The PDK used here is ASAP7 with modified .lib files: the timing, capacitance and power values were changed, while the .lef, .gds and wire RC files are unchanged. All results below are for the modified .lib, and differ from what the original PDK gives.

## config.mk

```make
export PLATFORM = asap7
export DESIGN_NAME = sync_down_counter_flat
export DESIGN_NICKNAME = d
export VERILOG_FILES = /design/src/rtl/sync_down_counter_if.sv /design/src/rtl/sync_down_counter.sv /design/src/flat_wrapper.sv
export SDC_FILE = /design/constraint.sdc
export NUM_CORES = 1
export LEC_CHECK = 0
export ABC_AREA = 1
export ABC_CLOCK_PERIOD_IN_PS = 280
export BUFFER_PORTS_ARGS = -buffer_cell BUFx2_ASAP7_75t_R
export CORE_AREA = 1 1 5.8 6
export CORNER = TC
export CTS_CLUSTER_SIZE = 30
export DETAILED_ROUTE_END_ITERATION = 10
export DIE_AREA = 0 0 6.8 7
export GPL_TIMING_DRIVEN = 0
export PLACE_DENSITY = 0.72
export REMOVE_ABC_BUFFERS = 1
export SKIP_CTS_REPAIR_TIMING = 1
export SLEW_MARGIN = 25
export SYNTH_ARGS = -nofsm -noshare
export SYNTH_HDL_FRONTEND = slang
export SYNTH_SLANG_ARGS = --single-unit
export TC_NLDM_LIB_FILES = /design/modified/asap7sc7p5t_AO_RVT_TT_nldm_211120.lib /design/modified/asap7sc7p5t_INVBUF_RVT_TT_nldm_220122.lib /design/modified/asap7sc7p5t_OA_RVT_TT_nldm_211120.lib /design/modified/asap7sc7p5t_SIMPLE_RVT_TT_nldm_211120.lib /design/modified/asap7sc7p5t_SEQ_RVT_TT_nldm_220123.lib
```

## constraint.sdc

```tcl
# times in ps, capacitances in fF
create_clock -name CLK -period 280 [get_ports CLK]
set_clock_uncertainty 5 [all_clocks]
set_input_delay 28 -clock CLK [delete_from_list [all_inputs] [get_ports CLK]]
set_output_delay 28 -clock CLK [all_outputs]
set_load 2 [all_outputs]
```

## src/rtl/sync_down_counter_if.sv

```systemverilog
// Control/status bundle for sync_down_counter: load/enable strobes in, count and flags out.
interface sync_down_counter_if #(
  parameter int unsigned WIDTH = 4
);
  logic             Load;
  logic [WIDTH-1:0] Load_Value;
  logic             Enable;
  logic             Auto_Reload;
  logic [WIDTH-1:0] Q;
  logic             TC;
  logic             Busy;
  logic             Done;

  modport master (
    output Load, Load_Value, Enable, Auto_Reload,
    input  Q, TC, Busy, Done
  );

  modport slave (
    input  Load, Load_Value, Enable, Auto_Reload,
    output Q, TC, Busy, Done
  );
endinterface

```

## src/rtl/sync_down_counter.sv

```systemverilog
// Synchronous loadable down-counter/timer with one-shot and periodic terminal-count pulses.
// Every output is a flop; Busy/Done are registered copies of the FSM state.
module sync_down_counter #(
  parameter int unsigned WIDTH = 4
) (
  input logic              CLK,
  input logic              Reset,
  sync_down_counter_if.slave bus
);
  typedef enum logic [1:0] {
    IDLE = 2'd0,
    RUN  = 2'd1,
    DONE = 2'd2
  } state_t;

  state_t           state;
  logic [WIDTH-1:0] reload;

  always_ff @(posedge CLK or posedge Reset) begin
    if (Reset) begin
      state    <= IDLE;
      reload   <= '0;
      bus.Q    <= '0;
      bus.TC   <= 1'b0;
      bus.Busy <= 1'b0;
      bus.Done <= 1'b0;
    end else begin
      bus.TC <= 1'b0;
      if (bus.Load) begin
        // Load beats everything, including a coincident terminal edge
        bus.Q    <= bus.Load_Value;
        reload   <= bus.Load_Value;
        bus.Done <= 1'b0;
        if (bus.Load_Value != '0) begin
          state    <= RUN;
          bus.Busy <= 1'b1;
        end else begin
          state    <= IDLE;
          bus.Busy <= 1'b0;
        end
      end else if (state == RUN && bus.Enable) begin
        if (bus.Q == WIDTH'(1)) begin
          bus.TC <= 1'b1;
          if (bus.Auto_Reload) begin
            bus.Q <= reload;
          end else begin
            bus.Q    <= '0;
            state    <= DONE;
            bus.Busy <= 1'b0;
            bus.Done <= 1'b1;
          end
        end else if (bus.Q != '0) begin
          bus.Q <= bus.Q - WIDTH'(1);
        end
      end
    end
  end
endmodule

```

## src/flat_wrapper.sv

```systemverilog
// flat-port wrapper written by rule: the top's interface ports become plain ports
module sync_down_counter_flat 
#(
  parameter int unsigned WIDTH = 4
)
  (CLK, Reset, bus_Load, bus_Load_Value, bus_Enable, bus_Auto_Reload, bus_Q, bus_TC, bus_Busy, bus_Done);
  sync_down_counter_if #(.WIDTH(WIDTH)) bus_i ();
  input logic CLK;
  input logic Reset;
  input wire logic [$bits(bus_i.Load)-1:0] bus_Load;
  input wire logic [$bits(bus_i.Load_Value)-1:0] bus_Load_Value;
  input wire logic [$bits(bus_i.Enable)-1:0] bus_Enable;
  input wire logic [$bits(bus_i.Auto_Reload)-1:0] bus_Auto_Reload;
  output wire logic [$bits(bus_i.Q)-1:0] bus_Q;
  output wire logic [$bits(bus_i.TC)-1:0] bus_TC;
  output wire logic [$bits(bus_i.Busy)-1:0] bus_Busy;
  output wire logic [$bits(bus_i.Done)-1:0] bus_Done;
  assign bus_i.Load = bus_Load;
  assign bus_i.Load_Value = bus_Load_Value;
  assign bus_i.Enable = bus_Enable;
  assign bus_i.Auto_Reload = bus_Auto_Reload;
  assign bus_Q = bus_i.Q;
  assign bus_TC = bus_i.TC;
  assign bus_Busy = bus_i.Busy;
  assign bus_Done = bus_i.Done;
  sync_down_counter #(.WIDTH(WIDTH)) u_core (.CLK(CLK), .Reset(Reset), .bus(bus_i));
endmodule
```

## asap7_excerpts/config.mk

```make
# From asap7/config.mk (excerpt)
# The design's config.mk overrides what is set with ?=.
export DONT_USE_CELLS          = *x1p*_ASAP7* *xp*_ASAP7*
export DONT_USE_CELLS          += SDF* ICG*
export IO_PLACER_H             ?= M4
export IO_PLACER_V             ?= M5
export PLACE_DENSITY ?= 0.60
export MIN_ROUTING_LAYER       ?= M2
export MIN_CLK_ROUTING_LAYER   ?= M4
export MAX_ROUTING_LAYER       ?= M7
```

## asap7_excerpts/tech.lef

```lef
# From asap7/lef/asap7_tech_1x_201209.lef (excerpt)
LAYER M1
  TYPE ROUTING ;
  DIRECTION VERTICAL ;
  PITCH 0.036 ;
  WIDTH 0.018 ;
END M1
LAYER M2
  TYPE ROUTING ;
  DIRECTION HORIZONTAL ;
  WIDTH 0.018 ;
  PITCH 0.045 0.036 ;
END M2
LAYER M3
  TYPE ROUTING ;
  DIRECTION VERTICAL ;
  PITCH 0.036 ;
  WIDTH 0.018 ;
END M3
LAYER M4
  TYPE ROUTING ;
  DIRECTION HORIZONTAL ;
  PITCH 0.048 ;
  WIDTH 0.024 ;
END M4
LAYER M5
  TYPE ROUTING ;
  DIRECTION VERTICAL ;
  PITCH 0.048 ;
  WIDTH 0.024 ;
END M5
LAYER M6
  TYPE ROUTING ;
  DIRECTION HORIZONTAL ;
  PITCH 0.064 ;
  WIDTH 0.032 ;
END M6
LAYER M7
  TYPE ROUTING ;
  DIRECTION VERTICAL ;
  PITCH 0.064 ;
  WIDTH 0.032 ;
  TYPE ROUTING ;
  DIRECTION VERTICAL ;
END M7
# From asap7/lef/asap7sc7p5t_28_R_1x_220121a.lef (excerpt)
SITE asap7sc7p5t
  CLASS CORE ;
  SIZE 0.054 BY 0.270 ;
END asap7sc7p5t
```

## asap7_excerpts/setRC.tcl

```tcl
# From asap7/setRC.tcl (excerpt)
# Resistance in kohm and capacitance in fF, per um of wire. Final timing uses extracted values instead.
set_layer_rc -layer M2 -resistance 4.62311E-02 -capacitance 1.84542E-01
set_layer_rc -layer M3 -resistance 3.63251E-02 -capacitance 1.53955E-01
set_layer_rc -layer M4 -resistance 2.03083E-02 -capacitance 1.89434E-01
set_layer_rc -layer M5 -resistance 1.93005E-02 -capacitance 1.71593E-01
set_layer_rc -layer M6 -resistance 1.18619E-02 -capacitance 1.76146E-01
set_layer_rc -layer M7 -resistance 1.25311E-02 -capacitance 1.47030E-01
set_wire_rc -signal -resistance 3.23151E-02 -capacitance 1.73323E-01
set_wire_rc -clock -resistance 5.13971E-02 -capacitance 1.44549E-01
```

## asap7_excerpts/modified/cells.lib

```liberty
/* Modified .lib (not the original ASAP7 values) */
/* An excerpt, not the whole library; the values are the modified ones that the flow read. It holds,
   for a selection of cell families, the type with the most instances after synthesis of run 1. It
   also covers part of the worst setup path after layout of run 1. Some of that path's arcs have
   their delay table, with only the index points near the path's slews and loads. The other tables
   are samples, cut to their first index points. All files have the units and conditions of the
   first. Other cells, attributes and tables are omitted. */
/* /design/modified/asap7sc7p5t_AO_RVT_TT_nldm_211120.lib (modified) */
library (asap7sc7p5t_AO_RVT_TT_nldm_211120) {
  delay_model : table_lookup;
  capacitive_load_unit (1,ff);
  leakage_power_unit : "1pW";
  time_unit : "1ps";
  voltage_unit : "1V";
  nom_voltage : 0.7;
  lu_table_template (delay_template_7x7_x1) {
    variable_1 : input_net_transition;
    variable_2 : total_output_net_capacitance;
  }
  power_lut_template (power_template_7x7_x1) {
    variable_1 : input_transition_time;
    variable_2 : total_output_net_capacitance;
  }
  cell (AOI21x1_ASAP7_75t_R) {
    area : 0.11664;
    leakage_power () {
      value : 167.586;
    }
    pin (Y) {
      direction : output;
      function : "(!A1 * !B) + (!A2 * !B)";
      timing () {
        related_pin : "A1";
        timing_sense : negative_unate;
        timing_type : combinational;
        cell_rise (delay_template_7x7_x1) {
          index_1 ("5, 10");
          index_2 ("0.36, 0.72");
          values ( \
            "10.8557, 12.8858", \
            "12.5127, 14.5236" \
          );
        }
      }
      internal_power () {
        related_pin : "B";
        when : "(!A1 * !A2)";
        rise_power (power_template_7x7_x1) {
          index_1 ("5, 10, 20");
          index_2 ("0.36, 0.72");
          values ( \
            "0.34751, 0.352917", \
            "0.339639, 0.346365", \
            "0.339281, 0.339197" \
          );
        }
      }
    }
    pin (A1) {
      direction : input;
      capacitance : 1.44628;
      rise_capacitance : 1.42848;
      fall_capacitance : 1.44628;
    }
    pin (A2) {
      direction : input;
      capacitance : 1.25228;
      rise_capacitance : 1.25228;
      fall_capacitance : 1.2512;
    }
    pin (B) {
      direction : input;
      capacitance : 1.47468;
      rise_capacitance : 1.47468;
      fall_capacitance : 1.47212;
    }
  }
}
/* /design/modified/asap7sc7p5t_INVBUF_RVT_TT_nldm_220122.lib (modified) */
library (asap7sc7p5t_INVBUF_RVT_TT_nldm_211120) {
  lu_table_template (delay_template_7x7_x1) {
    variable_1 : input_net_transition;
    variable_2 : total_output_net_capacitance;
  }
  cell (BUFx12f_ASAP7_75t_R) {
    area : 0.26244;
    leakage_power () {
      value : 965.883;
    }
    pin (Y) {
      direction : output;
      function : "A";
      timing () {
        related_pin : "A";
        timing_sense : positive_unate;
        timing_type : combinational;
        cell_rise (delay_template_7x7_x1) {
          index_1 ("5, 10, 20");
          index_2 ("5.76, 11.52, 23.04");
          values ( \
            "22.9312, 26.8406, 33.6306", \
            "25.6111, 29.516, 36.3132", \
            "30.4929, 34.3791, 41.1812" \
          );
        }
      }
    }
    pin (A) {
      direction : input;
      capacitance : 3.20975;
      rise_capacitance : 3.20975;
      fall_capacitance : 3.20773;
    }
  }
  cell (INVx1_ASAP7_75t_R) {
    area : 0.04374;
    leakage_power () {
      value : 69.576;
    }
    pin (Y) {
      direction : output;
      function : "!A";
    }
    pin (A) {
      direction : input;
      capacitance : 0.663323;
      rise_capacitance : 0.663323;
      fall_capacitance : 0.663022;
    }
  }
  cell (INVx5_ASAP7_75t_R) {
    area : 0.10206;
    pin (Y) {
      direction : output;
      function : "!A";
      timing () {
        related_pin : "A";
        timing_sense : negative_unate;
        timing_type : combinational;
        cell_rise (delay_template_7x7_x1) {
          index_1 ("40, 80");
          index_2 ("2.88, 5.76");
          values ( \
            "17.6056, 23.3864", \
            "23.6555, 31.7406" \
          );
        }
      }
    }
    pin (A) {
      direction : input;
      capacitance : 3.11101;
      rise_capacitance : 3.11044;
      fall_capacitance : 3.11101;
    }
  }
}
/* /design/modified/asap7sc7p5t_OA_RVT_TT_nldm_211120.lib (modified) */
library (asap7sc7p5t_OA_RVT_TT_nldm_211120) {
  lu_table_template (delay_template_7x7_x1) {
    variable_1 : input_net_transition;
    variable_2 : total_output_net_capacitance;
  }
  cell (OA21x2_ASAP7_75t_R) {
    area : 0.10206;
    pin (Y) {
      direction : output;
      function : "(A1 * B) + (A2 * B)";
      timing () {
        related_pin : "A1";
        timing_sense : positive_unate;
        timing_type : combinational;
        cell_rise (delay_template_7x7_x1) {
          index_1 ("10, 20, 40");
          index_2 ("1.44, 2.88");
          values ( \
            "42.848, 49.8311", \
            "49.1203, 55.9974", \
            "59.6993, 66.7251" \
          );
        }
      }
    }
    pin (A1) {
      direction : input;
      capacitance : 0.582418;
      rise_capacitance : 0.574502;
      fall_capacitance : 0.582418;
    }
    pin (A2) {
      direction : input;
      capacitance : 0.614136;
      rise_capacitance : 0.61312;
      fall_capacitance : 0.614136;
    }
    pin (B) {
      direction : input;
      capacitance : 0.601287;
      rise_capacitance : 0.601287;
      fall_capacitance : 0.593367;
    }
  }
  cell (OAI21x1_ASAP7_75t_R) {
    area : 0.11664;
    leakage_power () {
      value : 169.503;
    }
    pin (Y) {
      direction : output;
      function : "(!A1 * !A2) + (!B)";
    }
    pin (A1) {
      direction : input;
      capacitance : 1.16802;
      rise_capacitance : 1.16802;
      fall_capacitance : 1.1519;
    }
    pin (A2) {
      direction : input;
      capacitance : 1.00012;
      rise_capacitance : 1.00012;
      fall_capacitance : 1.00004;
    }
    pin (B) {
      direction : input;
      capacitance : 1.31322;
      rise_capacitance : 1.31098;
      fall_capacitance : 1.31322;
    }
  }
}
/* /design/modified/asap7sc7p5t_SIMPLE_RVT_TT_nldm_211120.lib (modified) */
library (asap7sc7p5t_SIMPLE_RVT_TT_nldm_211120) {
  lu_table_template (delay_template_7x7_x1) {
    variable_1 : input_net_transition;
    variable_2 : total_output_net_capacitance;
  }
  power_lut_template (power_template_7x7_x1) {
    variable_1 : input_transition_time;
    variable_2 : total_output_net_capacitance;
  }
  cell (AND2x2_ASAP7_75t_R) {
    area : 0.08748;
    leakage_power () {
      value : 98.8588;
    }
    pin (Y) {
      direction : output;
      function : "(A * B)";
      internal_power () {
        related_pin : "B";
        rise_power (power_template_7x7_x1) {
          index_1 ("5, 10");
          index_2 ("1.44, 2.88, 5.76");
          values ( \
            "0.301167, 0.314801, 0.328763", \
            "0.29535, 0.308835, 0.323116" \
          );
        }
      }
    }
    pin (A) {
      direction : input;
      capacitance : 0.536492;
      rise_capacitance : 0.536492;
      fall_capacitance : 0.521814;
    }
    pin (B) {
      direction : input;
      capacitance : 0.584217;
      rise_capacitance : 0.583888;
      fall_capacitance : 0.584217;
    }
  }
  cell (AND3x4_ASAP7_75t_R) {
    area : 0.20412;
    pin (Y) {
      direction : output;
      function : "(A * B * C)";
      timing () {
        related_pin : "A";
        timing_sense : positive_unate;
        timing_type : combinational;
        cell_rise (delay_template_7x7_x1) {
          index_1 ("20, 40, 80");
          index_2 ("2.88, 5.76");
          values ( \
            "29.985, 34.2312", \
            "35.5607, 39.7563", \
            "43.088, 47.4183" \
          );
        }
      }
    }
    pin (A) {
      direction : input;
      capacitance : 1.10435;
      rise_capacitance : 1.10278;
      fall_capacitance : 1.10435;
    }
    pin (B) {
      direction : input;
      capacitance : 1.05766;
      rise_capacitance : 1.05766;
      fall_capacitance : 1.01717;
    }
    pin (C) {
      direction : input;
      capacitance : 1.09312;
      rise_capacitance : 1.09312;
      fall_capacitance : 1.05146;
    }
  }
  cell (NAND2x1_ASAP7_75t_R) {
    area : 0.08748;
    leakage_power () {
      value : 84.849;
    }
    pin (Y) {
      direction : output;
      function : "(!A) + (!B)";
      timing () {
        related_pin : "A";
        timing_sense : negative_unate;
        timing_type : combinational;
        cell_rise (delay_template_7x7_x1) {
          index_1 ("5, 10, 20");
          index_2 ("0.72, 1.44, 2.88");
          values ( \
            "12.5563, 16.143, 23.1386", \
            "14.6319, 18.3363, 25.3086", \
            "19.0583, 22.6929, 29.7516" \
          );
        }
      }
    }
    pin (A) {
      direction : input;
      capacitance : 1.19812;
      rise_capacitance : 1.19812;
      fall_capacitance : 1.1543;
    }
    pin (B) {
      direction : input;
      capacitance : 1.1983;
      rise_capacitance : 1.1965;
      fall_capacitance : 1.1983;
    }
  }
  cell (NOR2x1_ASAP7_75t_R) {
    area : 0.08748;
    leakage_power () {
      value : 96.8341;
    }
    pin (Y) {
      direction : output;
      function : "(!A * !B)";
      timing () {
        related_pin : "A";
        timing_sense : negative_unate;
        timing_type : combinational;
        cell_rise (delay_template_7x7_x1) {
          index_1 ("5, 10, 20");
          index_2 ("0.72, 1.44, 2.88");
          values ( \
            "16.808, 21.8891, 31.8988", \
            "19.5311, 24.6522, 34.7139", \
            "23.8545, 29.553, 39.6687" \
          );
        }
      }
    }
    pin (A) {
      direction : input;
      capacitance : 1.26171;
      rise_capacitance : 1.21432;
      fall_capacitance : 1.26171;
    }
    pin (B) {
      direction : input;
      capacitance : 1.28165;
      rise_capacitance : 1.28165;
      fall_capacitance : 1.27853;
    }
  }
  cell (OR5x1_ASAP7_75t_R) {
    area : 0.11664;
    leakage_power () {
      value : 62.2259;
    }
    pin (Y) {
      direction : output;
      function : "(A) + (B) + (C) + (D) + (E)";
      timing () {
        related_pin : "A";
        timing_sense : positive_unate;
        timing_type : combinational;
        cell_rise (delay_template_7x7_x1) {
          index_1 ("5, 10");
          index_2 ("0.72, 1.44");
          values ( \
            "21.3383, 25.5136", \
            "23.572, 27.7144" \
          );
        }
      }
    }
    pin (A) {
      direction : input;
      capacitance : 0.687159;
      rise_capacitance : 0.687159;
      fall_capacitance : 0.685345;
    }
    pin (B) {
      direction : input;
      capacitance : 0.624657;
      rise_capacitance : 0.609347;
      fall_capacitance : 0.624657;
    }
    pin (C) {
      direction : input;
      capacitance : 0.622448;
      rise_capacitance : 0.606699;
      fall_capacitance : 0.622448;
    }
    pin (D) {
      direction : input;
      capacitance : 0.623286;
      rise_capacitance : 0.607865;
      fall_capacitance : 0.623286;
    }
    pin (E) {
      direction : input;
      capacitance : 0.672906;
      rise_capacitance : 0.656367;
      fall_capacitance : 0.672906;
    }
  }
  cell (TIEHIx1_ASAP7_75t_R) {
    area : 0.04374;
    leakage_power () {
      value : 1.22757;
    }
    pin (H) {
      direction : output;
      function : "1";
    }
  }
}
/* /design/modified/asap7sc7p5t_SEQ_RVT_TT_nldm_220123.lib (modified) */
library (asap7sc7p5t_SEQ_RVT_TT_nldm_220123) {
  lu_table_template (delay_template_7x7) {
    variable_1 : input_net_transition;
    variable_2 : total_output_net_capacitance;
  }
  power_lut_template (passive_power_template_7x1) {
    variable_1 : input_transition_time;
  }
  cell (DFFASRHQNx1_ASAP7_75t_R) {
    area : 0.37908;
    leakage_power () {
      value : 366.465;
    }
    pin (QN) {
      direction : output;
      function : "IQN";
      timing () {
        related_pin : "CLK";
        timing_sense : non_unate;
        timing_type : rising_edge;
        cell_fall (delay_template_7x7) {
          index_1 ("10, 20, 40");
          index_2 ("2.88, 5.76, 11.52, 23.04");
          values ( \
            "80.6661, 96.3782, 121.673, 167.037", \
            "84.5983, 100.313, 125.61, 170.976", \
            "91.2295, 106.949, 132.264, 177.594" \
          );
        }
      }
    }
    pin (CLK) {
      direction : input;
      capacitance : 0.59714;
      rise_capacitance : 0.59714;
      fall_capacitance : 0.594814;
      internal_power () {
        when : "(!D * !RESETN * !SETN * !QN)";
        rise_power (passive_power_template_7x1) {
          index_1 ("5, 10");
          values ( \
            "0.328427, 0.324853" \
          );
        }
      }
    }
    pin (D) {
      direction : input;
      capacitance : 0.724566;
      rise_capacitance : 0.724566;
      fall_capacitance : 0.720794;
    }
    pin (RESETN) {
      direction : input;
      capacitance : 0.954329;
      rise_capacitance : 0.954329;
      fall_capacitance : 0.951148;
    }
    pin (SETN) {
      direction : input;
      capacitance : 1.39249;
      rise_capacitance : 1.38964;
      fall_capacitance : 1.39249;
    }
    ff (IQN,IQNN) {
      clear : "!SETN";
      clocked_on : "CLK";
      next_state : "!D";
      preset : "!RESETN";
    }
  }
}
```

(results with the modified .lib)
### Cells and area after synthesis of run 1, for the excerpt's cell types

Cells by type:

| cell type | count | area of all instances (sq um) |
|---|---|---|
| DFFASRHQNx1 | 11 | 4.170 |
| INVx1 | 11 | 0.481 |
| AND2x2 | 6 | 0.525 |
| NAND2x1 | 6 | 0.525 |
| NOR2x1 | 6 | 0.525 |
| AOI21x1 | 5 | 0.583 |
| OAI21x1 | 2 | 0.233 |
| BUFx12f | 1 | 0.262 |
| AND3x4 | 1 | 0.204 |
| OR5x1 | 1 | 0.117 |
| INVx5 | 1 | 0.102 |
| OA21x2 | 1 | 0.102 |
| TIEHIx1 | 1 | 0.044 |
| other types (11) | 21 | 2.508 |
| all cells | 74 | 10.381 |

### Slew, load and delay along the final worst setup path of run 1

Loads are pin plus wire capacitance. Wire resistance can move a delay away from a plain table lookup.

| start of the path | value |
|---|---|
| path kind | register to register |
| clock arrival at the launching flip-flop | 69.3 ps |

Arcs:

| cell type | pins | transitions | wire delay to the input (ps) | slew at the input (ps) | load (fF) | arc delay (ps) |
|---|---|---|---|---|---|---|
| DFFASRHQNx1 | CLK -> QN | rise -> fall | 0.0 | 37.9 | 6.35 | 108.6 |
| INVx5 | A -> Y | fall -> rise | 0.6 | 72.6 | 3.07 | 22.9 |
| AND2x4 | B -> Y | rise -> rise | 0.3 | 26.7 | 1.89 | 24.0 |
| AND2x4 | B -> Y | rise -> rise | 0.2 | 10.8 | 6.84 | 25.0 |
| AND3x4 | A -> Y | rise -> rise | 0.8 | 21.4 | 1.76 | 28.7 |
| OA21x2 | A1 -> Y | rise -> rise | 0.1 | 12.6 | 0.78 | 41.3 |

| end of the path | value |
|---|---|
| arrival | 321.8 ps |
| required time | 322.0 ps |
| slack | 0.2 ps |

(results with the modified .lib)
==> results by group, run 1 <==
Floorplanning
  • Core Area: around 23 µm²
  • Die Ht: about 7 µm
  • I/O pin count: 16
  • Die footprint: 47.6 µm²
  • Cell row count: 18
  • Initial Utilization: about 45%
  • Die X: 6.80 µm

Global route
  • Largest net degree at the start of global routing: 14
  • First-pass GRT wire length: around 280 µm
  • GRT Total Usage: under 10%
  • GRT overflow: 0
  • Vias in the first global route: a little under 700

Run status
  • Status: finished, final reports clean

Critical path
  • CP required: between 300 and 400 ps
  • Worst path max stage delay: 109 ps
  • Crit path top cell by count: AND2x4
  • Cell Chain, Critical Path: INVx5 > AND2x4 > AND2x4 > AND3x4 > OA21x2
  • Worst path slowest cell: DFFASRHQNx1
  • CP Class: reg2reg
  • Crit Path Max Fanout: 5
  • Worst setup SP type: flip-flop
  • WP data arrival: around 320 ps
  • Crit end category: flip-flop

Power
  • Reg power frac: a little over a third
  • Comb pwr share: 39.9%
  • PwrDens: around 12000 mW/mm²
  • Switch Pwr: ~56 µW
  • Total power: ~160 µW
  • Leakage: 0.00997 µW
  • Internal power: roughly 110 µW
  • Clock network fraction of total power: a little under a quarter
  • Max VDD drop: roughly 3.3 mV
  • Net Sw Frac: between 30% and 40%

Clock network
  • Clk sinks: 11
  • Clock Latency Late Sink: approximately 69 ps
  • Clk buf depth: 2
  • CTS tree: done
  • H-Tree Depth: 1
  • Worst-path clk slew: 38 ps
  • Clk root buf: BUFx2
  • TritonCTS Buffers: 3

Timing
  • Final Setup Violations: 0
  • Worst-margin pin slew: 150 ps
  • RSZ-0062 raised after global routing: true
  • Worst relative slew slack: 53.1%
  • Final hold violation count: 0
  • Setup_tns: 0 ps
  • Fin crit share: 99.9%
  • Final Max Slew Viols: 0
  • Fin crit period: around 280 ps
  • FMAX: 3570 MHz

Layout
  • Layout cell share with drive strength beyond 1: around 42%
  • Fin util: 59.4%
  • Non-Filler Cell Area, Final: roughly 14 µm²
  • Area Overhead vs Synth: 32.2%
  • # nets final: approximately 120
  • Diodes inserted: 0

Logic synthesis
  • Netlist cell types: 24
  • Mapped Cells: 74
  • Total number of yosys warnings: 1
  • Sequential area share after synthesis: 40.2%
  • Synth Cell Area: between 10 and 15 µm²
  • Synthesized flop and latch total: 11
  • Avg Synthesized Cell Area: roughly 0.14 µm²

Detailed routing
  • Iter 0 DRT Violations: 4
  • Drc violations: 0
  • WL per Instance: 1.17 µm
  • Vias/cell: 5.05
  • Via Count: between 700 and 800
  • Antenna Nets Post-Route: 0
  • Drt first pass iters: 2
  • Detailed-route wire length: about 170 µm

Job
  • Max Cap Violations: 0

Min path
  • Hold Crit Class: in2reg

Placed design
  • Dpl cell area: around 13 µm²
  • I/O Buffers: 15
  • DPL Wire Length: approximately 130 µm
  • GP Congestion: around 0.46
-- worst paths after layout --
check | start | to | slack, ps | depth (start not counted)
worst max-delay path | u_core.bus.Q[0]$_DFFE_PP0P_ | u_core.state[1]$_DFFE_PP0P_ | 0.2 | 5
worst min-delay path | bus_Enable | u_core.bus.TC$_DFF_PP0_ | 6 | 3
worst max register to register | u_core.bus.Q[0]$_DFFE_PP0P_ | u_core.state[1]$_DFFE_PP0P_ | 0.2 | 5
worst min register to register | u_core.reload[2]$_DFFE_PP0P_ | u_core.reload[2]$_DFFE_PP0P_ | 71 | 1
max in group asynchronous | Reset | u_core.reload[1]$_DFFE_PP0P_ | 221 | 3
min in group asynchronous | Reset | u_core.bus.Q[3]$_DFFE_PP0P_ | 14 | 3
-- power by group through the flow --
stage / clock (µW) / combinational (µW) / sequential (µW)
after detailed placement: 0 / 57.1 / 60.8
after floorplan: 0 / 44.2 / 60.0
after global placement: 0 / 57.1 / 60.6
after global routing: 41.7 / 66.9 / 59.2
final: 38.6 / 64.6 / 58.9
after CTS: 39.2 / 57.3 / 59.2
-- logic make-up (layout without fill, tap and decap cells) --
| logic type | count (synthesis) | after routing | share of synthesized area (%) |
|---|---|---|---|
| AO/OA/AOI/OAI | 14 | 14 | 16.2 |
| buffers and inverters | 16 | 39 | 10.4 |
| flip-flops | 11 | 11 | 40.2 |
| other | 1 | 11 | 0.421 |
| AND/OR/NAND/NOR | 32 | 32 | 32.9 |
-- sequential cells by signal, indices dropped and copies added (netlist names) --
| name | count |
|---|---|
| u_core.state | 2 |
| u_core.bus.Q | 4 |
| u_core.reload | 4 |
| u_core.bus.TC | 1 |
-- placed cells by master (no fill, tap or decap), drive strengths merged, types with 4 or more instances in the layout --
master	instances
BUF	23
AND3	5
NOR2	6
NAND2	7
TIEHI	11
AND2	10
AOI21	5
DFFASRHQN	11
INV	16
AO21	4
-- layout make-up --
class / instances / area, µm²
tie cells: 11 / 0.481
clock buffers: 3 / 0.219
multi-input cells: 46 / 5.39
clock inverters: 1 / 0.0437
repair buffers: 20 / 1.49
well taps: 36 / 1.05
inverters: 15 / 0.875
fillers: 120 / 9.37
flip-flops and latches: 11 / 4.17
-- synthesized netlist by cell type, drive strengths merged --
cell type / n / share of area, %
NOR2: 6 / 5.1
TIEHI: 1 / 0.42
AND4: 1 / 0.98
OAI21: 2 / 2.2
AND2: 10 / 11
OA21: 1 / 0.98
AND3: 5 / 5.5
AO211: 1 / 2.2
INV: 15 / 7.9
DFFASRHQN: 11 / 40
NAND3: 2 / 3.1
OR5: 1 / 1.1
AOI21: 5 / 5.6
NAND2: 7 / 6.5
AOI211: 1 / 1.7
BUF: 1 / 2.5
AO21: 4 / 3.4
-- critical path, delay by kind of cell (launching register included) --
family / cells / cell delay, ps
AOI/OAI and AO/OA: 1 / 41
buffers and inverters: 1 / 23
DFF: 1 / 109
and+or+nand+nor: 3 / 78
-- per-stage QoR --
| stage | instances | hold WS (ps) | worst slack (ps) |
|---|---|---|---|
| 2_1_floorplan | 83 | 33.2 | -1.56 |
| 3_3_place_gp | 134 | 67.3 | -8.31 |
| 3_5_place_dp | 134 | 67.3 | -8.27 |
| 4_1_cts | 138 | -13.2 | -10.1 |
| 5_1_grt | 143 | 2.11 | -4.98 |
| 6_report | 143 | 6.02 | 0.163 |
-- metal layers --
layer	track usage, %	vias to the layer above	routed length (µm)
M7	0	-	0
M6	0	0	0
M5	2.48	0	9
M4	2.50	11	14
M3	8.59	35	80
M2	9.54	390	63
M1	-	286	-
Power figures use the tool's default switching activity.
==> run 2: changes to the inputs <==
--- a/config.mk
+++ b/config.mk
@@ -14,7 +14,7 @@
 export DETAILED_ROUTE_END_ITERATION = 10
 export DIE_AREA = 0 0 6.8 7
 export GPL_TIMING_DRIVEN = 0
-export PLACE_DENSITY = 0.72
+export PLACE_DENSITY = 0.8
 export REMOVE_ABC_BUFFERS = 1
 export SKIP_CTS_REPAIR_TIMING = 1
 export SLEW_MARGIN = 25
(results with the modified .lib)
==> results by group, run 2 (synthesis results as in run 1) <==
Detailed routing
  • Vias/cell: 5.31 (was 5.05)
  • WL per Instance: 1.22 µm (was 1.17 µm)
  • Detailed-route wire length: 175 µm (was 168 µm)
  • Via Count: 760 (was 722)
  • Iter 0 DRT Violations: 0 (was 4)
  • Antenna Nets Post-Route: 0 (unchanged)
  • Drc violations: 0 (unchanged)
  • Drt first pass iters: 1 (was 2)

Global route
  • Vias in the first global route: 676 (was 681)
  • Grt M3 use: 9.25% (was 8.59%)
  • First-pass GRT wire length: 277 µm (was 278 µm)
  • Global routing usage on M2: 9.52% (was 9.54%)
  • GR M4 Demand/Resource: 2.23% (was 2.50%)
  • GRT Total Usage: 4.69% (was 4.66%)
  • Most used routing layer in global routing: M2 (unchanged)
  • Largest net degree at the start of global routing: 14 (unchanged)
  • GRT overflow: 0 (unchanged)

Placed design
  • Place WS: -7.30 ps (was -8.27 ps)
  • GP Congestion: 0.472 (was 0.465)
  • DPL Wire Length: 135 µm (was 133 µm)
  • I/O Buffers: 15 (unchanged)
  • Number of cells after detailed placement: 134 (unchanged)

Critical path
  • WP data arrival: 334 ps (was 322 ps)
  • CP required: 327 ps (was 322 ps)
  • Slack of the worst reg-to-reg path: -7 ps (was 0.2 ps)
  • Crit end category: flip-flop (unchanged)
  • Worst setup SP type: flip-flop (unchanged)
  • CP Class: reg2reg (unchanged)
  • Crit Path Max Fanout: 5 (unchanged)

Min path
  • Hold Crit Class: in2reg (unchanged)

Timing
  • Worst relative slew slack: 53.5% (was 53.1%)
  • Final hold violation count: 0 (unchanged)
  • FMAX: 3490 MHz (was 3570 MHz)
  • Final Max Slew Viols: 0 (unchanged)
  • Fin worst setup slack: -6.92 ps (was 0.163 ps)
  • Hold_ws: 7.22 ps (was 6.02 ps)
  • Worst-margin pin slew: 149 ps (was 150 ps)
  • Fin crit period: 287 ps (was 280 ps)
  • RSZ-0062 raised after global routing: true (unchanged)
  • Fin crit share: 102% (was 99.9%)
  • Final Setup Violations: 3 (was 0)

Layout
  • Area Overhead vs Synth: 31.5% (was 32.2%)
  • Diodes inserted: 0 (unchanged)
  • Commonest non-fill, non-tap cell in the layout: BUFx2 (unchanged)
  • Final Non-Filler Cells: 143 (unchanged)
  • Layout cell share with drive strength beyond 1: 40.2% (was 42.1%)
  • Fin util: 59.1% (was 59.4%)
  • Most frequent cells in the layout: BUFx2 (21), INVx1 (12), DFFASRHQNx1 (11), TIEHIx1 (11) (unchanged)
  • # nets final: 117 (unchanged)
  • Largest regs: u_core.bus.Q x4, u_core.reload x4, u_core.state x2 (unchanged)

Clock network
  • CTS tree: done (unchanged)
  • Worst-path clk slew: 41 ps (was 38 ps)
  • TritonCTS Buffers: 3 (unchanged)
  • Clk buf depth: 2 (unchanged)
  • Clk sinks: 11 (unchanged)
  • Clk root buf: BUFx2 (unchanged)
  • Clock Latency Late Sink: 70 ps (was 69 ps)
  • H-Tree Depth: 1 (unchanged)

Floorplanning
  • Die Ht: 7 µm (unchanged)
  • Die X: 6.80 µm (unchanged)
  • Core Area: 23.1 µm² (unchanged)
  • Die footprint: 47.6 µm² (unchanged)
  • Cell row count: 18 (unchanged)
  • Initial Utilization: 44.9% (unchanged)
  • I/O pin count: 16 (unchanged)

Job
  • Max Cap Violations: 0 (unchanged)

Power
  • PwrDens: 11900 mW/mm² (was 11800 mW/mm²)
  • Max VDD drop: 3.84 mV (was 3.31 mV)
  • Leakage: 0.00987 µW (was 0.00997 µW)

Run status
  • Status: finished, violations left (was finished, final reports clean)
  • Failing checks: setup timing
run 2: changes by cell type in the layout (fill, tap and decap cells not counted):
cell,delta
AO21x1,+1
NAND2x2,-1
AO21x2,-1
NAND2x1,+1
run 2: path summary, 6_finish.rpt:
check | from | endpoint | cells past startpoint
worst min register to register | u_core.reload[1]$_DFFE_PP0P_ | u_core.reload[1]$_DFFE_PP0P_ | 1
min in group asynchronous | Reset | u_core.bus.Q[3]$_DFFE_PP0P_ | 3
worst max register to register | u_core.bus.Q[0]$_DFFE_PP0P_ | u_core.bus.Q[2]$_DFFE_PP0P_ | 7
worst max-delay path | u_core.bus.Q[0]$_DFFE_PP0P_ | u_core.bus.Q[2]$_DFFE_PP0P_ | 7
max in group asynchronous | Reset | u_core.reload[1]$_DFFE_PP0P_ | 3
worst min-delay path | bus_Enable | u_core.bus.TC$_DFF_PP0_ | 3
run 2: routing by layer:
layer / wire length, µm / share of wire (%) / up-vias
M3: 89 / 51 / 44
M6: 0 / 0 / 0
M4: 16 / 9.1 / 12
M2: 61 / 35 / 418
M5: 8 / 4.6 / 0
M1: - / - / 286
M7: 0 / 0 / -
run 2: through the flow:
stage | TNS [ps] | cell area (µm²) | power [µW]
floorplan | -1.56 | 10.6 | 104
finish | -15.1 | 13.6 | 162
global placement | -15.8 | 12.7 | 117
global route | -44.9 | 13.6 | 167
CTS | -22.7 | 13.0 | 155
detailed placement | -17.5 | 12.7 | 118
run 2: final cells by class:
class,instances,area (µm²)
fill,129,9.45
multi-input combinational,46,5.32
sequential,11,4.17
timing repair buffer,20,1.49
tap,36,1.05
inverter,15,0.875
tie,11,0.481
clock buffer,3,0.219
clock inverter,1,0.0437
run 2: worst max-delay path: stages, from the launching register on:
cell,delay [ps]
DFFASRHQNx1,113
AND2x4,42
NAND2x2,16
NAND2x1,15
AND2x4,26
INVx6,15
NAND2x1,16
NAND2x1,18
run 2: power by group:
group / switching, µW / internal, µW
clock network: 19.6 / 19.5
registers: 6.72 / 52.4
logic: 30.1 / 33.8
total: 56.5 / 106
==> run 3: changes to the inputs <==
--- a/config.mk
+++ b/config.mk
@@ -8,11 +8,13 @@
 export ABC_AREA = 1
 export ABC_CLOCK_PERIOD_IN_PS = 280
 export BUFFER_PORTS_ARGS = -buffer_cell BUFx2_ASAP7_75t_R
-export CORE_AREA = 1 1 5.8 6
+export CELL_PAD_IN_SITES_DETAIL_PLACEMENT = 0
+export CELL_PAD_IN_SITES_GLOBAL_PLACEMENT = 1
+export CORE_AREA = 1 1 6.4 6.6
 export CORNER = TC
 export CTS_CLUSTER_SIZE = 30
 export DETAILED_ROUTE_END_ITERATION = 10
-export DIE_AREA = 0 0 6.8 7
+export DIE_AREA = 0 0 7.4 7.6
 export GPL_TIMING_DRIVEN = 0
 export PLACE_DENSITY = 0.8
 export REMOVE_ABC_BUFFERS = 1
(results with the modified .lib)
==> results by group, run 3 (synthesis results as in run 1) <==
Run status
  • Status: finished, final reports clean (was finished, violations left)

Timing
  • RSZ-0062 raised after global routing: true (unchanged)
  • Final Setup Violations: 0 (was 3)
  • Final hold violation count: 0 (unchanged)
  • Worst relative slew slack: 53.4% (was 53.5%)
  • FMAX: 3620 MHz (was 3490 MHz)
  • Fin crit share: 98.7% (was 102%)
  • Final Max Slew Viols: 0 (unchanged)
  • Fin crit period: 276 ps (was 287 ps)
  • Worst-margin pin slew: 149 ps (about the same)
  • Setup_tns: 0 ps (was -15.1 ps)

Clock network
  • H-Tree Depth: 1 (unchanged)
  • Clk sinks: 11 (unchanged)
  • Clk buf depth: 2 (unchanged)
  • Clk root buf: BUFx2 (unchanged)
  • CTS tree: done (unchanged)
  • Worst-path clk slew: 38 ps (was 41 ps)
  • TritonCTS Buffers: 3 (unchanged)
  • Clock Latency Late Sink: 69 ps (was 70 ps)

Placed design
  • I/O Buffers: 15 (unchanged)
  • GP Congestion: 0.458 (was 0.472)
  • DPL Wire Length: 143 µm (was 135 µm)
  • Number of cells after detailed placement: 138 (was 134)

Detailed routing
  • WL per Instance: 1.23 µm (was 1.22 µm)
  • Detailed-route wire length: 178 µm (was 175 µm)
  • Antenna Nets Post-Route: 0 (unchanged)
  • Iter 0 DRT Violations: 7 (was 0)
  • Drt first pass iters: 2 (was 1)
  • Drc violations: 0 (unchanged)
  • Via Count: 716 (was 760)
  • Vias/cell: 4.94 (was 5.31)

Layout
  • Filler cells: 161 (was 129)
  • Multi-input gate area in the final layout: 5.34 µm² (was 5.32 µm²)
  • Diodes inserted: 0 (unchanged)
  • Layout cell share with drive strength beyond 1: 40.0% (was 40.2%)
  • # nets final: 115 (was 117)
  • Largest regs: u_core.bus.Q x4, u_core.reload x4, u_core.state x2 (unchanged)
  • Most frequent cells in the layout: BUFx2 (19), INVx1 (12), DFFASRHQNx1 (11), TIEHIx1 (11) (was BUFx2 (21), INVx1 (12), DFFASRHQNx1 (11), TIEHIx1 (11))
  • Final Non-Filler Cells: 145 (was 143)
  • Commonest non-fill, non-tap cell in the layout: BUFx2 (unchanged)
  • Register area: 4.17 µm² (unchanged)
  • Area Overhead vs Synth: 31.3% (was 31.5%)
  • Fin util: 47.2% (was 59.1%)

Job
  • Max Cap Violations: 0 (unchanged)

Min path
  • Worst Hold Depth: 4 (was 3)
  • Hold Crit Start: bus_Load_Value[0] (was bus_Enable)
  • Hold Crit Class: in2reg (unchanged)

Critical path
  • Worst setup SP type: flip-flop (unchanged)
  • Crit end category: flip-flop (unchanged)
  • WP data arrival: 318 ps (was 334 ps)
  • R2R depth: 5 (was 7)
  • Crit Path Max Fanout: 5 (unchanged)
  • Slack of the worst reg-to-reg path: 4 ps (was -7 ps)
  • FF-to-FF Start: u_core.bus.Q[0]$_DFFE_PP0P_ (unchanged)
  • Crit. Startpoint: u_core.bus.Q[0]$_DFFE_PP0P_ (unchanged)
  • CP Class: reg2reg (unchanged)
  • CP required: 322 ps (was 327 ps)

Floorplanning
  • Initial Utilization: 36.0% (was 44.9%)
  • Cell row count: 20 (was 18)
  • Die footprint: 56.2 µm² (was 47.6 µm²)
  • I/O pin count: 16 (unchanged)
  • Core Area: 28.9 µm² (was 23.1 µm²)
  • Die Ht: 7.60 µm (was 7 µm)
  • Die X: 7.40 µm (was 6.80 µm)

Global route
  • GRT overflow: 0 (unchanged)
  • Largest net degree at the start of global routing: 14 (unchanged)
  • First-pass GRT wire length: 308 µm (was 277 µm)
  • GRT Total Usage: 4.36% (was 4.69%)
  • Vias in the first global route: 701 (was 676)

Power
  • Leakage: 0.00975 µW (was 0.00987 µW)
  • Max VDD drop: 3.47 mV (was 3.84 mV)
  • Total power: 161 µW (was 162 µW)
  • PwrDens: 11800 mW/mm² (was 11900 mW/mm²)
==> run 3: through the flow <==
stage                     instance area, µm²  setup slack (ps)  hold slack, ps
final                                   13.6              3.64            1.84
after CTS                               13.1             -13.2           -12.8
after global routing                    13.6             -4.96           0.426
after floorplan                         10.6             -1.56            33.2
after detailed placement                12.8             -9.56            67.5
after global placement                  12.8             -6.97            67.2
==> run 3: final timing paths <==
| kind | end |
|---|---|
| worst max-delay path | u_core.state[1]$_DFFE_PP0P_ |
| worst max register to register | u_core.state[1]$_DFFE_PP0P_ |
| min in group asynchronous | u_core.bus.Q[3]$_DFFE_PP0P_ |
| max in group asynchronous | u_core.reload[1]$_DFFE_PP0P_ |
| worst min register to register | u_core.reload[1]$_DFFE_PP0P_ |
| worst min-delay path | u_core.bus.Q[0]$_DFFE_PP0P_ |
==> run 3: power breakdown <==
part           internal, µW  total, µW  switching (µW)
registers              52.4       58.7            6.27
clock network          19.5       38.5            19.0
logic                  33.4       63.5            30.1
==> run 3: final cells by class <==
type	count	area share, %
clock buffer	3	1.60
clock inverter	1	0.321
inverter	15	6.42
multi-input combinational	46	39.1
sequential	11	30.6
tap	40	8.56
tie	11	3.53
timing repair buffer	18	9.84
==> run 3: metal layers <==
layer | global-route usage, % | routed length (µm)
M2 | 9.38 | 71
M3 | 8.19 | 83
M4 | 1.87 | 12
M5 | 2.09 | 10
M6 | 0 | 0
M7 | 0 | 0
==> run 3: worst max-delay path, cell delays in order (launching register included) <==
cell	delay (ps)
DFFASRHQNx1	107
INVx5	23
AND2x4	24
AND2x4	24
AND3x4	28
OA21x2	42
